<file path="src/rtl/tron_pkg.sv">
// Shared definitions for the round referee and the scoreboard it feeds.
// The player encoding here is the same "who" encoding the scoreboard consumes.
package tron_pkg;

    typedef enum logic [2:0] {
        IDLE   = 3'd0,
        PLAY   = 3'd1,
        REPORT = 3'd2,
        PAUSE  = 3'd3,
        OVER   = 3'd4
    } state_e;

    localparam logic PLAYER_P1 = 1'b0;
    localparam logic PLAYER_P2 = 1'b1;

endpackage

</file>
<file path="src/rtl/pause_timer.sv">
// Loadable down-counter that measures the inter-round pause in game ticks.
// done is high whenever the count has reached zero.
module pause_timer #(
    parameter int unsigned PAUSE_W     = 4,
    parameter int unsigned PAUSE_TICKS = 3
) (
    input  logic clk,
    input  logic reset_n,
    input  logic load,
    input  logic tick,
    output logic done
);

    logic [PAUSE_W-1:0] count_q;
    logic [PAUSE_W-1:0] count_d;

    always_comb begin
        count_d = count_q;
        if (load) begin
            count_d = PAUSE_W'(PAUSE_TICKS);
        end else if (tick && (count_q != '0)) begin
            count_d = count_q - 1'b1;
        end
    end

    always_ff @(posedge clk) begin
        if (!reset_n) begin
            count_q <= '0;
        end else begin
            count_q <= count_d;
        end
    end

    assign done = (count_q == '0);

endmodule

</file>
<file path="src/rtl/round_referee.sv">
// Decides each round from the crash flags, presents wins to the scoreboard over
// a valid/ack handshake, keeps the match score and paces rounds with a pause.
module round_referee
    import tron_pkg::*;
#(
    parameter int unsigned SCORE_W     = 4,
    parameter int unsigned WIN_SCORE   = 5,
    parameter int unsigned PAUSE_TICKS = 3,
    parameter int unsigned PAUSE_W     = 4
) (
    input  logic               clk,
    input  logic               reset_n,
    input  logic               start,
    input  logic               tick,
    input  logic               p1_crash,
    input  logic               p2_crash,
    input  logic               win_ack,
    output logic               win_valid,
    output logic               win_who,
    output logic               draw,
    output logic               round_active,
    output logic [SCORE_W-1:0] p1_score,
    output logic [SCORE_W-1:0] p2_score,
    output logic               match_over,
    output logic               match_winner
);

    localparam logic [SCORE_W-1:0] ScoreMax = {SCORE_W{1'b1}};
    localparam logic [SCORE_W-1:0] ScoreWin = SCORE_W'(WIN_SCORE);

    state_e             state_q, state_d;
    logic               win_who_q, win_who_d;
    logic               draw_q, draw_d;
    logic [SCORE_W-1:0] p1_score_q, p1_score_d;
    logic [SCORE_W-1:0] p2_score_q, p2_score_d;
    logic [SCORE_W-1:0] new_score;
    logic               timer_load;
    logic               timer_done;

    pause_timer #(
        .PAUSE_W    (PAUSE_W),
        .PAUSE_TICKS(PAUSE_TICKS)
    ) u_pause_timer (
        .clk    (clk),
        .reset_n(reset_n),
        .load   (timer_load),
        .tick   (tick && (state_q == PAUSE)),
        .done   (timer_done)
    );

    // Score the presented winner would reach once the ack lands (saturating).
    always_comb begin
        new_score = (win_who_q == PLAYER_P2) ? p2_score_q : p1_score_q;
        if (new_score != ScoreMax) begin
            new_score = new_score + 1'b1;
        end
    end

    always_comb begin
        state_d    = state_q;
        win_who_d  = win_who_q;
        draw_d     = 1'b0;
        p1_score_d = p1_score_q;
        p2_score_d = p2_score_q;

        unique case (state_q)
            IDLE, OVER: begin
                if (start) begin
                    p1_score_d = '0;
                    p2_score_d = '0;
                    state_d    = PLAY;
                end
            end
            PLAY: begin
                if (tick) begin
                    if (p1_crash && p2_crash) begin
                        draw_d  = 1'b1;
                        state_d = PAUSE;
                    end else if (p1_crash) begin
                        win_who_d = PLAYER_P2;
                        state_d   = REPORT;
                    end else if (p2_crash) begin
                        win_who_d = PLAYER_P1;
                        state_d   = REPORT;
                    end
                end
            end
            REPORT: begin
                if (win_ack) begin
                    if (win_who_q == PLAYER_P2) begin
                        p2_score_d = new_score;
                    end else begin
                        p1_score_d = new_score;
                    end
                    state_d = (new_score == ScoreWin) ? OVER : PAUSE;
                end
            end
            PAUSE: begin
                // A zero-length pause releases immediately without waiting for a tick.
                if (timer_done && (tick || (PAUSE_TICKS == 0))) begin
                    state_d = PLAY;
                end
            end
            default: state_d = IDLE;
        endcase
    end

    assign timer_load = (state_d == PAUSE) && (state_q != PAUSE);

    always_ff @(posedge clk) begin
        if (!reset_n) begin
            state_q    <= IDLE;
            win_who_q  <= 1'b0;
            draw_q     <= 1'b0;
            p1_score_q <= '0;
            p2_score_q <= '0;
        end else begin
            state_q    <= state_d;
            win_who_q  <= win_who_d;
            draw_q     <= draw_d;
            p1_score_q <= p1_score_d;
            p2_score_q <= p2_score_d;
        end
    end

    assign win_valid    = (state_q == REPORT);
    assign win_who      = win_who_q;
    assign draw         = draw_q;
    assign round_active = (state_q == PLAY);
    assign p1_score     = p1_score_q;
    assign p2_score     = p2_score_q;
    assign match_over   = (state_q == OVER);
    assign match_winner = ((state_q == OVER) && (p2_score_q == ScoreWin)) ? PLAYER_P2 : PLAYER_P1;

endmodule
</file>
<file path="config.mk">
export PLATFORM = asap7
export DESIGN_NAME = round_referee
export DESIGN_NICKNAME = d
export VERILOG_FILES = /design/src/rtl/tron_pkg.sv /design/src/rtl/pause_timer.sv /design/src/rtl/round_referee.sv
export SDC_FILE = /design/constraint.sdc
export NUM_CORES = 1
export LEC_CHECK = 0
export ABC_CLOCK_PERIOD_IN_PS = 600
export BUFFER_PORTS_ARGS = -buffer_cell BUFx2_ASAP7_75t_R
export CORE_MARGIN = 1
export CORE_UTILIZATION = 46
export CORNER = TC
export CTS_BUF_LIST = BUFx8_ASAP7_75t_R
export DETAILED_ROUTE_END_ITERATION = 10
export PLACE_DENSITY = 0.69
export RECOVER_POWER = 100
export SLEW_MARGIN = 20
export SYNTH_ARGS = -nofsm -noshare
export SYNTH_HDL_FRONTEND = slang
export SYNTH_SLANG_ARGS = --single-unit
export TNS_END_PERCENT = 1
</file>
<file path="constraint.sdc">
# times in ps, capacitances in fF
create_clock -name clk -period 600 [get_ports clk]
set_input_delay 60 -clock clk [delete_from_list [all_inputs] [get_ports clk]]
set_output_delay 60 -clock clk [all_outputs]
set_load 1 [all_outputs]
</file>
-- After elaboration in Yosys (flattened, before gate mapping)
Cells that the tools add are included.
- add/subtract/negate cells: 2
- equal/unequal tests: 13
- mux-type cells: 24
- bitwise gates (word level): 2
- reductions and logical operators: 18
- operators by type and width (kind ; number):
    two-way mux 4 bit ; 7
    two-way mux 3 bit ; 8
    case mux 4 bit (2 select lines) ; 2
    case mux 3 bit (4 select lines) ; 1
    AND reduction 4 bit ; 3
    equality test 3 x 2 -> 1 bit, second input constant ; 3
    equality test 4 x 3 -> 1 bit, second input constant ; 2
    logical AND 1 bit ; 6
    != test 2 bit, second input constant ; 3
    nonzero test 2 bit ; 3
    adder 4 x 1 -> 4 bit, second input constant ; 1
    logical NOT 4 bit ; 1
    two-way mux 1 bit ; 4
    two-way mux 2 bit ; 2
    != test 4 bit, second input constant ; 1
    nonzero test 4 bit ; 1
    OR reduction 2 bit ; 2
    subtractor 4 x 1 -> 4 bit, second input constant ; 1
    equality test 3 x 1 -> 1 bit, second input constant ; 1
    equality test 3 bit, second input constant ; 1
    logical NOT 3 bit ; 1
    != test 3 x 2 -> 1 bit, second input constant ; 1
    AND reduction 3 bit ; 1
    != test 2 x 1 -> 1 bit, second input constant ; 1
    inverter 1 bit ; 2
- register bits: 17
- bits of input ports: 7
- output and inout port bits: 14
- word-level logic and storage cells: 66

-- Longest topological paths before layout
Gate-level depths: netlist of run 1.
- word-level depth: 10
- gate-level depth with buffers: 7

-- Hierarchy
Synthesis of run 1 repeated with hierarchy kept, for this count alone.
- cell total of the unflattened synthesis: 136
- area, all modules: 15.732 um^2
- by module, submodules not included (module ; instances ; cells an instance ; area an instance (um^2)):
    round_referee ; 1 ; 114 ; 12.889
    pause_timer ; 1 ; 22 ; 2.843

-- Worst setup path after synthesis of run 1
No wires, ideal clock.
- kind: register to register
- start point: register state_q[2]
- end point: register u_pause_timer.count_q[2]
- arrival time: 242.7 ps
- required time: 593.2 ps
- slack: 350.5 ps
- stages on the path, launching flop included: 6
- path through: DFFHQNx1 > INVx1 > OR3x2 > OR4x1 > AO22x2 > OA211x2
- word-level cells in the longest chain between the ends: 8
- elaborated cells between the ends (all ways): 20
- RTL lines (item ; RTL line ; RTL):
    start: declaration ; round_referee.sv:31 ; state_e state_q, state_d;
    start signal: assignment ; round_referee.sv:118 ; state_q <= state_d;
    two-way mux 3 bit ; round_referee.sv:82 ; end else if (p2_crash) begin
    two-way mux 3 bit ; round_referee.sv:79 ; end else if (p1_crash) begin
    two-way mux 3 bit ; round_referee.sv:76 ; if (p1_crash && p2_crash) begin
    two-way mux 3 bit ; round_referee.sv:75 ; if (tick) begin
    case mux 3 bit (4 select lines) ; round_referee.sv:66 ; unique case (state_q)
    equality test 3 x 2 -> 1 bit ; round_referee.sv:108 ; assign timer_load = (state_d == PAUSE) && (state_q != PAUSE);
    logical AND 1 bit ; round_referee.sv:108 ;
    OR reduction 2 bit (no line) ; n/a ;
    end signal: assignment ; pause_timer.sv:30 ; count_q <= count_d;
    end: declaration ; pause_timer.sv:14 ; logic [PAUSE_W-1:0] count_q;
Parallel ways exist; a longest one is shown, timed or not.
A chain may end at the register's enable or synchronous reset.

-- Final worst setup path of run 1
- start point: register win_who_q (netlist: win_who)
- end point: register u_pause_timer.count_q[2]
- word-level cells in the longest chain between the ends: 10
- elaborated cells between the ends (all ways): 11
- RTL lines (item ; RTL line ; RTL):
    start: declaration ; round_referee.sv:32 ; logic win_who_q, win_who_d;
    start signal: assignment ; round_referee.sv:119 ; win_who_q <= win_who_d;
    two-way mux 4 bit (*) ; round_referee.sv:53 ; new_score = (win_who_q == PLAYER_P2) ? p2_score_q : p1_score_q;
    adder 4 x 1 -> 4 bit / != test 4 bit (equally long branches) ; round_referee.sv:55, round_referee.sv:54 ;
    two-way mux 4 bit (*) ; round_referee.sv:54 ; if (new_score != ScoreMax) begin
    equality test 4 x 3 -> 1 bit (*) ; round_referee.sv:95 ; state_d = (new_score == ScoreWin) ? OVER : PAUSE;
    two-way mux 3 bit (*) ; round_referee.sv:95 ;
    two-way mux 3 bit (*) ; round_referee.sv:89 ; if (win_ack) begin
    case mux 3 bit (4 select lines) (*) ; round_referee.sv:66 ;
    equality test 3 x 2 -> 1 bit (*) ; round_referee.sv:108 ;
    logical AND 1 bit (*) ; round_referee.sv:108 ;
    OR reduction 2 bit (no line) (*) ; n/a ;
Mark *: on every way between the ends. The rest lies on a longest branch, timed or not.

==> impl.org, run 1 <==
** Hold path
- The min-delay analysis places its worst path in the category input pin to flip-flop.

** Synthesis
- Share of Yosys cell area claimed by the top area cell type :: 30.0%
- Average size of a mapped cell :: 0.118 sq um
- Count of unique library cells instantiated by Yosys :: 30
- Synthesis handed over a netlist of 140 instances.
- By area the synthesized netlist is led by DFFHQNx1_ASAP7_75t_R (30%), AOI21x1_ASAP7_75t_R (8.5%), INVx1_ASAP7_75t_R (5.6%), AND2x2_ASAP7_75t_R (5.3%), AO21x1_ASAP7_75t_R (4.8%).
- For this run, the leading register cell type out of synthesis is DFFHQNx1_ASAP7_75t_R.
- The commonest cells after synthesis are INVx1_ASAP7_75t_R (21), DFFHQNx1_ASAP7_75t_R (17), AOI21x1_ASAP7_75t_R (12).
- DFFHQNx1_ASAP7_75t_R takes more of the synthesized area than any other cell.
- When the netlist entered floorplanning its net count stood at 147.
- Summing every instance area after synthesis gives 16.5 sq um.
- Flop and latch count out of synthesis :: 17
- INVx1_ASAP7_75t_R is the most common cell in the netlist.
- In the synthesized netlist the async set-or-reset flop fraction comes to 0%.
- Sequential cell area fraction in the yosys report :: 30.0%
- For this run, the number of Yosys warnings is 1.

** Die
- Number of placed I/O pins :: 21
- Once the floorplan was initialized, standard cells occupied 49.1% of the core.
- Core Footprint :: 33.7 sq um
- Row generation in the floorplan step produced 21 rows.
- From bottom edge to top edge, the die measures 8.00 um.
- The floorplan step defined a die boundary enclosing 64.0 sq um.
- Die Span X :: 8.00 um

** Detailed routing
- Summed over all nets, wire length on M4 after detailed routing comes to 24 um.
- Wirelength per Cell :: 1.56 um
- Initial DRT Pass Iterations :: 2
- The detail route stage leaves a number of antenna-violating nets equal to 0.
- After detailed routing, the number of vias per cell comes to 6.42.
- Detailed-route DRC error count :: 0
- Wire segments on M3 add up to 149 um in the final route.
- After detailed routing, the wire length on M2 is 131 um.
- Initial DRC Count :: 22
- Overall routed net length :: 314 um
- Total via count after detailed routing :: 1290

** Clock network
- After clock tree synthesis, the setup repair step added 0 buffers.
- After clock tree synthesis, the repair step resized 0 gates.
- Clock-pin slew was measured on the worst setup and hold paths at 14 ps.
- Later-pin clock latency in the skew report :: 45 ps
- Max H-tree Level :: 1
- TritonCTS clock tree :: built
- CTS saw 17 sinks.
- Buffers inserted during clock tree synthesis total 3.
- Counting along the longest clock path gives a buffer depth of 2.
- Cell at the root of the clock tree :: BUFx8_ASAP7_75t_R
- Buffers inserted to repair hold after CTS numbered 0.

** Critical path
- Chain of cells forming the critical path :: INVx1, AND5x1, OR4x1, AO22x1, OA211x2
- STA classifies the critical path endpoint as a flip-flop.
- Top Family by Delay on Critical Path :: flip-flops
- Combined buffer and inverter count along the critical path :: 1
- In this run the worst path has a maximum fanout of 13.
- Data on the critical path arrives at its endpoint at 382 ps.
- For this design, the slowest cell found on the critical path is DFFHQNx1_ASAP7_75t_R.
- Worst R2R Setup Slack :: 258 ps
- Data on the critical path is required at its endpoint by 641 ps.
- The worst setup path is launched from a flip-flop.
- Largest stage delay, worst path :: 104 ps
- Category of the most critical setup path :: flip-flop to flip-flop

** Placed design
- Including well taps, the total number of placed cells is 197.
- Before CTS, the worst setup slack after placement is 288 ps.
- Total of buffers placed on input and output ports :: 20
- DP HPWL :: 247 um
- After detailed placement, the total cell area comes to 18.8 sq um.
- At the end of routability-driven placement, the weighted congestion stood at 0.505.

** Flow run
- Across the run, the number of max-cap violations was 0.

** GRT
- The first global-routing pass estimated 515 um of wire.
- Aggregate global-route resource usage :: 6.05%
- Maximum number of pins on one net before global-route repair :: 15
- The total overflow left after global routing is 0.
- Via count of the first global-routing pass :: 1174

** STA
- Highest clock rate :: 2930 MHz
- Fraction of the cycle the final worst path needs :: 57.0%
- The count of final hold-check violations was 0.
- Transition at the pin with the smallest max-transition slack :: 124 ps
- Setup repair after global routing left no endpoint under its margin.
- Across the routed clock network, the largest skew measured is 1.92 ps.
- Setup slack closes at 258 ps.
- Subtracting the final worst setup slack from the clock period gives 342 ps.
- Number of max-slew violations in the final report :: 0
- Setup-violating endpoint count in the final report :: 0
- Setup total negative slack on the finished layout was measured at 0 ps.
- Measured against its own limit, the worst slew margin works out to 61.3%.

** Cells and area
- Share of cells above drive strength 1 :: 28.9%
- Final cell count without fillers :: 201
- Area growth from synthesis to final layout :: 16.6%
- The net count of the finished layout is 167.
- 0 antenna diodes ended up in the layout.
- Design area :: 19.3 sq um

** Power and ir drop
- Power spread over the standard cell area amounts to 4570 mW/mm^2.
- Leakage component of the power :: 17.7 nW
- Peak ir drop on the vdd network :: 1400 uV

** Status
- The run finished with clean final reports.
state kept, by name, summed over array words and instances (netlist names):
name	cells
p2_score	4
state_q	3
draw	1
win_who	1
u_pause_timer.count_q	4
p1_score	4
cell usage in the layout (no fill, tap or decap), types with 3 or more instances in the layout:
| master | netlist | final |
|---|---|---|
| AOI21x1_ASAP7_75t_R | 12 | 12 |
| AND5x1_ASAP7_75t_R | 3 | 3 |
| OR4x1_ASAP7_75t_R | 5 | 5 |
| INVx1_ASAP7_75t_R | 21 | 23 |
| DFFHQNx1_ASAP7_75t_R | 17 | 17 |
| BUFx8_ASAP7_75t_R | 0 | 3 |
| OA21x2_ASAP7_75t_R | 7 | 7 |
| NOR2x1_ASAP7_75t_R | 5 | 5 |
| AO32x1_ASAP7_75t_R | 3 | 3 |
| AND4x1_ASAP7_75t_R | 5 | 5 |
| NAND2x1_ASAP7_75t_R | 7 | 7 |
| BUFx2_ASAP7_75t_R | 2 | 20 |
| AND3x1_ASAP7_75t_R | 7 | 7 |
| OAI21x1_ASAP7_75t_R | 5 | 5 |
| NAND3x1_ASAP7_75t_R | 3 | 3 |
| AND2x2_ASAP7_75t_R | 10 | 10 |
| AO21x1_ASAP7_75t_R | 9 | 9 |
| OR3x1_ASAP7_75t_R | 5 | 6 |
through the flow:
step	power [mW]	hold WS (ps)	util, %
floorplan	0.0575	62.1	-
global placement	0.0601	69.0	55.7
detailed placement	0.0602	69.7	55.7
CTS	0.0887	38.4	57.4
global route	0.0903	39.4	57.3
finish	0.0881	38.5	57.3
per-layer routing:
layer  track usage [%]  share of wire [%]  vias up
M1                   -                  -      529
M2                14.2                 42      684
M3                11.2                 47       64
M4                2.33                7.6       13
M5                1.97                2.9        0
M6                   0                  0        0
M7                   0                  0        -
power by group:
group	leakage [nW]	internal, mW	switching, mW
clock	0.742	0.0173	0.0118
sequential	3.74	0.0363	0.00326
combinational	13.3	0.00872	0.0107
total	17.7	0.0623	0.0258
cell families after synthesis:
family / synth area share (%)
flops: 30.0
xor+xnor: 1.94
compound gates: 28.1
simple gates: 30.7
buf+inv: 9.25
cell type report:
cell class	count	area, sq um
multi-input combinational	95	10.0
fill	185	14.4
sequential	17	4.96
inverter	23	1.05
timing repair buffer	20	1.46
tap	42	1.22
clock inverter	1	0.0437
clock buffer	3	0.525
final timing paths:
check	start	endpoint	cells after the start
setup reg to reg	win_who$_SDFFE_PN0P_	u_pause_timer.count_q[2]$_SDFFE_PP0P_	5
hold reg to reg	u_pause_timer.count_q[3]$_SDFFE_PP0P_	u_pause_timer.count_q[3]$_SDFFE_PP0P_	2
hold / removal	p1_crash	draw$_SDFF_PN0_	2
setup / recovery	win_who$_SDFFE_PN0P_	u_pause_timer.count_q[2]$_SDFFE_PP0P_	5
Note: power is estimated with default switching activity, not from simulation.
==> run 2, diff against run 1 <==
--- a/config.mk
+++ b/config.mk
@@ -5,14 +5,14 @@
 export SDC_FILE = /design/constraint.sdc
 export NUM_CORES = 1
 export LEC_CHECK = 0
-export ABC_CLOCK_PERIOD_IN_PS = 600
+export ABC_CLOCK_PERIOD_IN_PS = 310
 export BUFFER_PORTS_ARGS = -buffer_cell BUFx2_ASAP7_75t_R
 export CORE_MARGIN = 1
 export CORE_UTILIZATION = 46
 export CORNER = TC
 export CTS_BUF_LIST = BUFx8_ASAP7_75t_R
 export DETAILED_ROUTE_END_ITERATION = 10
-export PLACE_DENSITY = 0.69
+export PLACE_DENSITY = 0.71
 export RECOVER_POWER = 100
 export SLEW_MARGIN = 20
 export SYNTH_ARGS = -nofsm -noshare
==> constraint.sdc (replaced) <==
# times in ps, capacitances in fF
create_clock -name clk -period 310 [get_ports clk]
set_input_delay 31 -clock clk [delete_from_list [all_inputs] [get_ports clk]]
set_output_delay 31 -clock clk [all_outputs]
set_load 1 [all_outputs]
==> impl.org, run 2 (synthesized netlist as in run 1, its figures left out) <==
** STA
- Final WS setup :: 31.0 ps
- The worst path needs 279 ps of the cycle, external delays included.
- In the finished design, the share of the clock period the worst path needs comes to 90.0%.
- Setup skew after layout :: 1.82 ps
- Timing would allow up to 3580 MHz.
- Final Hold Fails :: 0
- Setup repair after global routing left no endpoint under its margin.
- Setup total negative slack on the finished layout was measured at 0 ps.
- Headroom to the max-slew limit :: 74.7%
- Hold is met by 9.44 ps.
- Setup-violating endpoint count in the final report :: 0
- At the pin with the least slew margin, the transition time is 81.1 ps.
- The total count of max-transition violations in the final report was 0.

** Cells and area
- Design area :: 19.6 sq um
- Share of cells above drive strength 1 :: 30.9%
- Compared with the post-synthesis result, the final layout area differs by 18.2%.
- Most frequent cells in the layout :: INVx1_ASAP7_75t_R (22), BUFx2_ASAP7_75t_R (21), DFFHQNx1_ASAP7_75t_R (17)
- Most common library cell in the layout ignoring fill and taps :: INVx1_ASAP7_75t_R
- After the flow finishes, the layout carries non-filler instances totaling 204.
- Post-layout net count :: 170
- The number of antenna diodes in the final layout is 0.
- Fin util :: 58.1%

** Detailed routing
- For this block, the routed nets add up to 321 um of wire.
- After the first detailed-routing iteration, the DRC count stood at 29.
- Initial DRT Pass Iterations :: 2
- After detailed routing, the number of remaining DRC violations is 0.
- Total via count after detailed routing :: 1310
- Wirelength per Cell :: 1.57 um
- The detail route stage leaves a number of antenna-violating nets equal to 0.
- After detailed routing, the number of vias per cell comes to 6.42.

** Power and ir drop
- Power spread over the standard cell area amounts to 8730 mW/mm^2.
- Share of power burned in combinational logic :: 23.2%
- Sw Share :: 28.9%
- The worst-case IR drop observed on VDD is 3330 uV.
- Cell internal power dissipation :: 121 uW
- Leakage component of the power :: 18.3 nW
- Share of total power in sequential cells :: 44.3%
- The design draws 171 uW.
- In this run, the clock network consumes 32.5% of the power.
- Summed over all nets, the switching power comes to 49.4 uW.

** Hold path
- The worst hold path belongs to the class input pin to flip-flop.
- Startpoint of the most critical hold path :: p1_crash

** Clock network
- The later pin in the worst-skew pair is clocked with a latency of 44 ps.
- Gates resized during post-CTS repair numbered 0.
- Num CTS Buffers :: 3
- After clock tree synthesis, the flow added hold-fix buffers numbering 0.
- Max H-tree Level :: 1
- Number of sinks handled by clock tree synthesis :: 17
- TritonCTS built the clock tree.
- The number of setup buffers added after CTS is 0.
- Clock-pin slew was measured on the worst setup and hold paths at 14 ps.
- The longest clock path from root to sink contains 2 buffers.
- The tree is rooted in a BUFx8_ASAP7_75t_R.

** Critical path
- Critical R2R Launch :: state_q[0]$_SDFF_PN0_
- The worst setup path is launched from a flip-flop.
- The setup path with the least slack is of type flip-flop to flip-flop.
- Data arrival time of the worst path :: 319 ps
- Data on the critical path is required at its endpoint by 350 ps.
- Slowest stage cell, crit path :: DFFHQNx1_ASAP7_75t_R
- Along the worst path, the maximum fanout reaches 8.
- The signal on the critical path passes through INVx4, OR3x1, OR4x1, AO22x1, OA211x2.
- The largest single stage delay on the critical path is 84 ps.
- The worst setup path is captured at a flip-flop.
- Launching element of the worst setup path :: state_q[0]$_SDFF_PN0_

** GRT
- Global routing consumed, over all layers together, 6.40% of the routing resources.
- In the global route stage, M3 resource usage came out at 12.1%.
- Remaining Overflow, GRT :: 0
- In the global route stage, M2 resource usage came out at 14.9%.
- Via count of the first global-routing pass :: 1237
- Global-route track usage on M4 :: 2.77%
- First-pass GRT wire length :: 552 um
- Maximum number of pins on one net before global-route repair :: 15
- After global routing, the most crowded layer is M2.

** Die
- Number of cell rows :: 21
- For this configuration, the core starts out at a cell density of 49.1%.
- Die Height :: 8.00 um
- Pin placement for this block handled 21 I/O pins.
- Full die area :: 64.0 sq um
- After floorplanning, the core was sized to cover 33.7 sq um.
- The floorplan step set the die width to 8.00 um.

** Placed design
- Total of buffers placed on input and output ports :: 20
- The wire-length estimate of the detail-placed layout is 264 um.
- Last weighted congestion value of the routability-driven placer :: 0.547
- OpenSTA, run right after detailed placement, puts the worst setup slack at 42.3 ps.
- Placed Cells :: 200
- Placed Area :: 19.0 sq um

** Status
- The flow ran to the end, and the final reports show no timing, DRC or antenna violations.

** Flow run
- Max-cap violations :: 0
==> run 2: path summary, 6_finish.rpt <==
path	to	slack [ps]	cells after the start
worst min-delay path	draw$_SDFF_PN0_	9	2
worst max-delay path	u_pause_timer.count_q[2]$_SDFFE_PP0P_	31	5
worst max register to register	u_pause_timer.count_q[2]$_SDFFE_PP0P_	31	5
worst min register to register	u_pause_timer.count_q[3]$_SDFFE_PP0P_	69	2
==> run 2: cell type report <==
type	instances	area, sq um
Clock buffer	3	0.525
Clock inverter	1	0.0437
Fill cell	190	14.1
Inverter	23	1.06
Multi-Input combinational cell	95	10.0
Sequential cell	17	4.96
Tap cell	42	1.22
Timing Repair Buffer	23	1.71
==> run 2: power by group through the flow <==
stage,clock network [mW],logic [mW],registers (mW)
final,0.0556,0.0395,0.0756
after detailed placement,0,0.0399,0.0776
after global routing,0.0574,0.0417,0.0759
after global placement,0,0.0395,0.0774
after floorplan,0,0.0367,0.0746
after CTS,0.0557,0.0401,0.0756
==> run 2: critical path: cells and delay by family, from the launching register on <==
kind                   cells  cell delay [ps]
and+or+nand+nor            2              103
DFF                        1               84
AOI/OAI and AO/OA          2               70
buffers and inverters      1               16
==> run 2: routing by layer <==
metal	part of all wire, %	routed length (um)	vias up
M3	47	151	85
M5	2.5	8	0
M1	-	-	535
M2	39	125	677
M7	0	0	-
M4	11	35	13
M6	0	0	0
==> run 3, diff against run 2 <==
--- a/config.mk
+++ b/config.mk
@@ -12,7 +12,7 @@
 export CORNER = TC
 export CTS_BUF_LIST = BUFx8_ASAP7_75t_R
 export DETAILED_ROUTE_END_ITERATION = 10
-export PLACE_DENSITY = 0.71
+export PLACE_DENSITY = 0.75
 export RECOVER_POWER = 100
 export SLEW_MARGIN = 20
 export SYNTH_ARGS = -nofsm -noshare
==> impl.org, run 3 (synthesized netlist as in run 1, its figures left out) <==
** STA
- Setup skew after layout :: 2.48 ps
- Final Critical Period :: 276 ps
- Setup repair after global routing left no endpoint under its margin.
- Setup-violating endpoint count in the final report :: 0
- Once routing completed, OpenROAD measured the worst setup slack at 34.0 ps.
- Highest clock rate :: 3620 MHz
- The total count of max-transition violations in the final report is 0.
- Headroom to the max-slew limit :: 74.7%
- Final Hold Fails :: 0
- Fraction of the cycle the final worst path needs :: 89.0%
- Transition at the pin with the smallest max-transition slack :: 80.8 ps
- Sum of negative setup slack :: 0 ps

** Critical path
- Tracing the worst setup path back leads to its startpoint at state_q[0]$_SDFF_PN0_.
- STA puts the critical path data required time at 350 ps.
- Largest stage delay, worst path :: 84 ps
- Termination of the worst setup path :: u_pause_timer.count_q[2]$_SDFFE_PP0P_
- Crit-path max FO :: 8
- Kind of start point of the critical path :: flip-flop
- Category of the most critical setup path :: flip-flop to flip-flop
- Element type at the critical path end :: flip-flop
- Data on the critical path arrives at its endpoint at 316 ps.
- Traced cell by cell, the critical path runs through INVx4, OR3x1, OR4x1, AO22x1, OA211x2.
- Number of cells traversed by the worst register-to-register path :: 5
- R2r endpoint :: u_pause_timer.count_q[2]$_SDFFE_PP0P_
- Critical R2R Launch :: state_q[0]$_SDFF_PN0_
- Worst R2R Setup Slack :: 34 ps
- Slowest stage cell, crit path :: DFFHQNx1_ASAP7_75t_R

** Hold path
- Cell depth of the worst hold path :: 2
- In this run the worst hold path is classified as input pin to flip-flop.

** Clock network
- Clock-pin slew of the registers on the worst-case setup and hold paths :: 16 ps
- Setup bufs post-CTS :: 0
- Clock latency on the worst-skew pair, taken at its later pin, is 45 ps.
- The tree built by TritonCTS fans out to 17 sinks.
- CTS placed an instance of BUFx8_ASAP7_75t_R at the clock tree root.
- TritonCTS built the clock tree.
- Num CTS Buffers :: 3
- Number of buffers inserted for hold repair after clock tree synthesis :: 0
- After clock tree synthesis, the repair step resized 0 gates.
- The clock passes through at most 2 buffers.
- Max H-tree Level :: 1

** Cells and area
- Fill count :: 190
- Design area :: 19.5 sq um
- Fin util :: 57.8%
- The top cell types in the final layout, fill and taps aside, are INVx1_ASAP7_75t_R (22), BUFx2_ASAP7_75t_R (21), DFFHQNx1_ASAP7_75t_R (17).
- In the final design database the tool counted 169 nets.
- After the flow finishes, the layout carries non-filler instances totaling 203.
- Area growth from synthesis to final layout :: 17.6%
- Most common library cell in the layout ignoring fill and taps :: INVx1_ASAP7_75t_R
- Antenna fix cells :: 0
- In the final layout, the share of cells above drive strength 1 is 30.4%.

** Die
- In this run the core area contains 21 standard-cell rows.
- Initial Utilization :: 49.1%
- Measured along the y axis, the die boundary spans 8.00 um.
- Pin placement for this block handled 21 I/O pins.
- The die covers 64.0 sq um.
- The core region is 33.7 sq um.
- The die is 8.00 um wide.

** Detailed routing
- Wirelength per Cell :: 1.65 um
- For this run, design rule violations remaining after detail routing come to 0.
- In this run the remaining antenna-violating nets after routing total 0.
- Via-per-instance ratio :: 6.44
- Initial DRC Count :: 15
- Across all layers, the routed design uses 1307 vias.
- Overall routed net length :: 334 um
- Initial DRT Pass Iterations :: 3

** GRT
- First-pass GRT wire length :: 550 um
- Entering global routing, the biggest net connects 15 pins.
- In the global route stage, overall resource usage came out at 6.47%.
- The total overflow left after global routing is 0.
- The number of global-route vias before repair came to 1263.

** Placed design
- Summing all placed instances gives a cell area of 18.9 sq um.
- Placed Cells :: 199
- Worst setup timing slack at the placement stage :: 45.5 ps
- Port buffering added 20 buffers.
- Once detailed placement completed, the half-perimeter wirelength came to 267 um.
- The congestion estimate from routability-driven global placement came to 0.504.

** Power and ir drop
- Peak ir drop on the vdd network :: 3060 uV
- Leakage component of the power :: 18.1 nW
- Pwr per Cell Area :: 8760 mW/mm^2

** Flow run
- Max-cap violations :: 0

** Status
- Status :: finished clean
## run 3: cell count changes in the layout (fill, tap and decap cells not counted), sizes merged
cell  change
BUF       -1
## run 3: metal layers
metal	wire length, um	vias to the layer above	GRT usage [%]
M7	0	-	0
M6	0	0	0
M5	13	0	1.84
M4	26	19	2.26
M3	168	82	13.3
M2	127	673	14.0
M1	-	533	-
## run 3: final cells by class
class | count | area [sq um] | area share (%)
clock buffer | 3 | 0.525 | 2.70
clock inverter | 1 | 0.0437 | 0.225
inverter | 23 | 1.06 | 5.47
multi-input combinational | 95 | 10.0 | 51.5
sequential | 17 | 4.96 | 25.5
tap | 42 | 1.22 | 6.29
timing repair buffer | 22 | 1.62 | 8.31
## run 3: how the worst min path moves through the flow
stage | end | slack, ps | from
finish | draw$_SDFF_PN0_ | 8 | p1_crash
global route | draw$_SDFF_PN0_ | 9 | p1_crash
CTS | draw$_SDFF_PN0_ | 9 | p1_crash
detailed placement | draw$_SDFF_PN0_ | 58 | p1_crash
global placement | draw$_SDFF_PN0_ | 57 | p1_crash
floorplan | draw$_SDFF_PN0_ | 33 | p1_crash
## run 3: critical path, delay by kind of cell (launching register included)
family | cells | cell delay [ps]
and+or+nand+nor | 2 | 101
buffers and inverters | 1 | 16
AOI/OAI and AO/OA | 2 | 70
DFF | 1 | 84
## run 3: report_power, final
group / internal [mW] / switching (mW) / total [mW]
Combinational: 0.0173 / 0.0217 / 0.0390
Sequential: 0.0702 / 0.00557 / 0.0758
Clock: 0.0335 / 0.0221 / 0.0556
## run 3: stage by stage
stage               hold WS (ps)  power (mW)
floorplan                   33.1       0.111
global placement            57.3       0.116
detailed placement          57.5       0.117
CTS                         9.00       0.171
global route                9.14       0.175
finish                      8.21       0.170
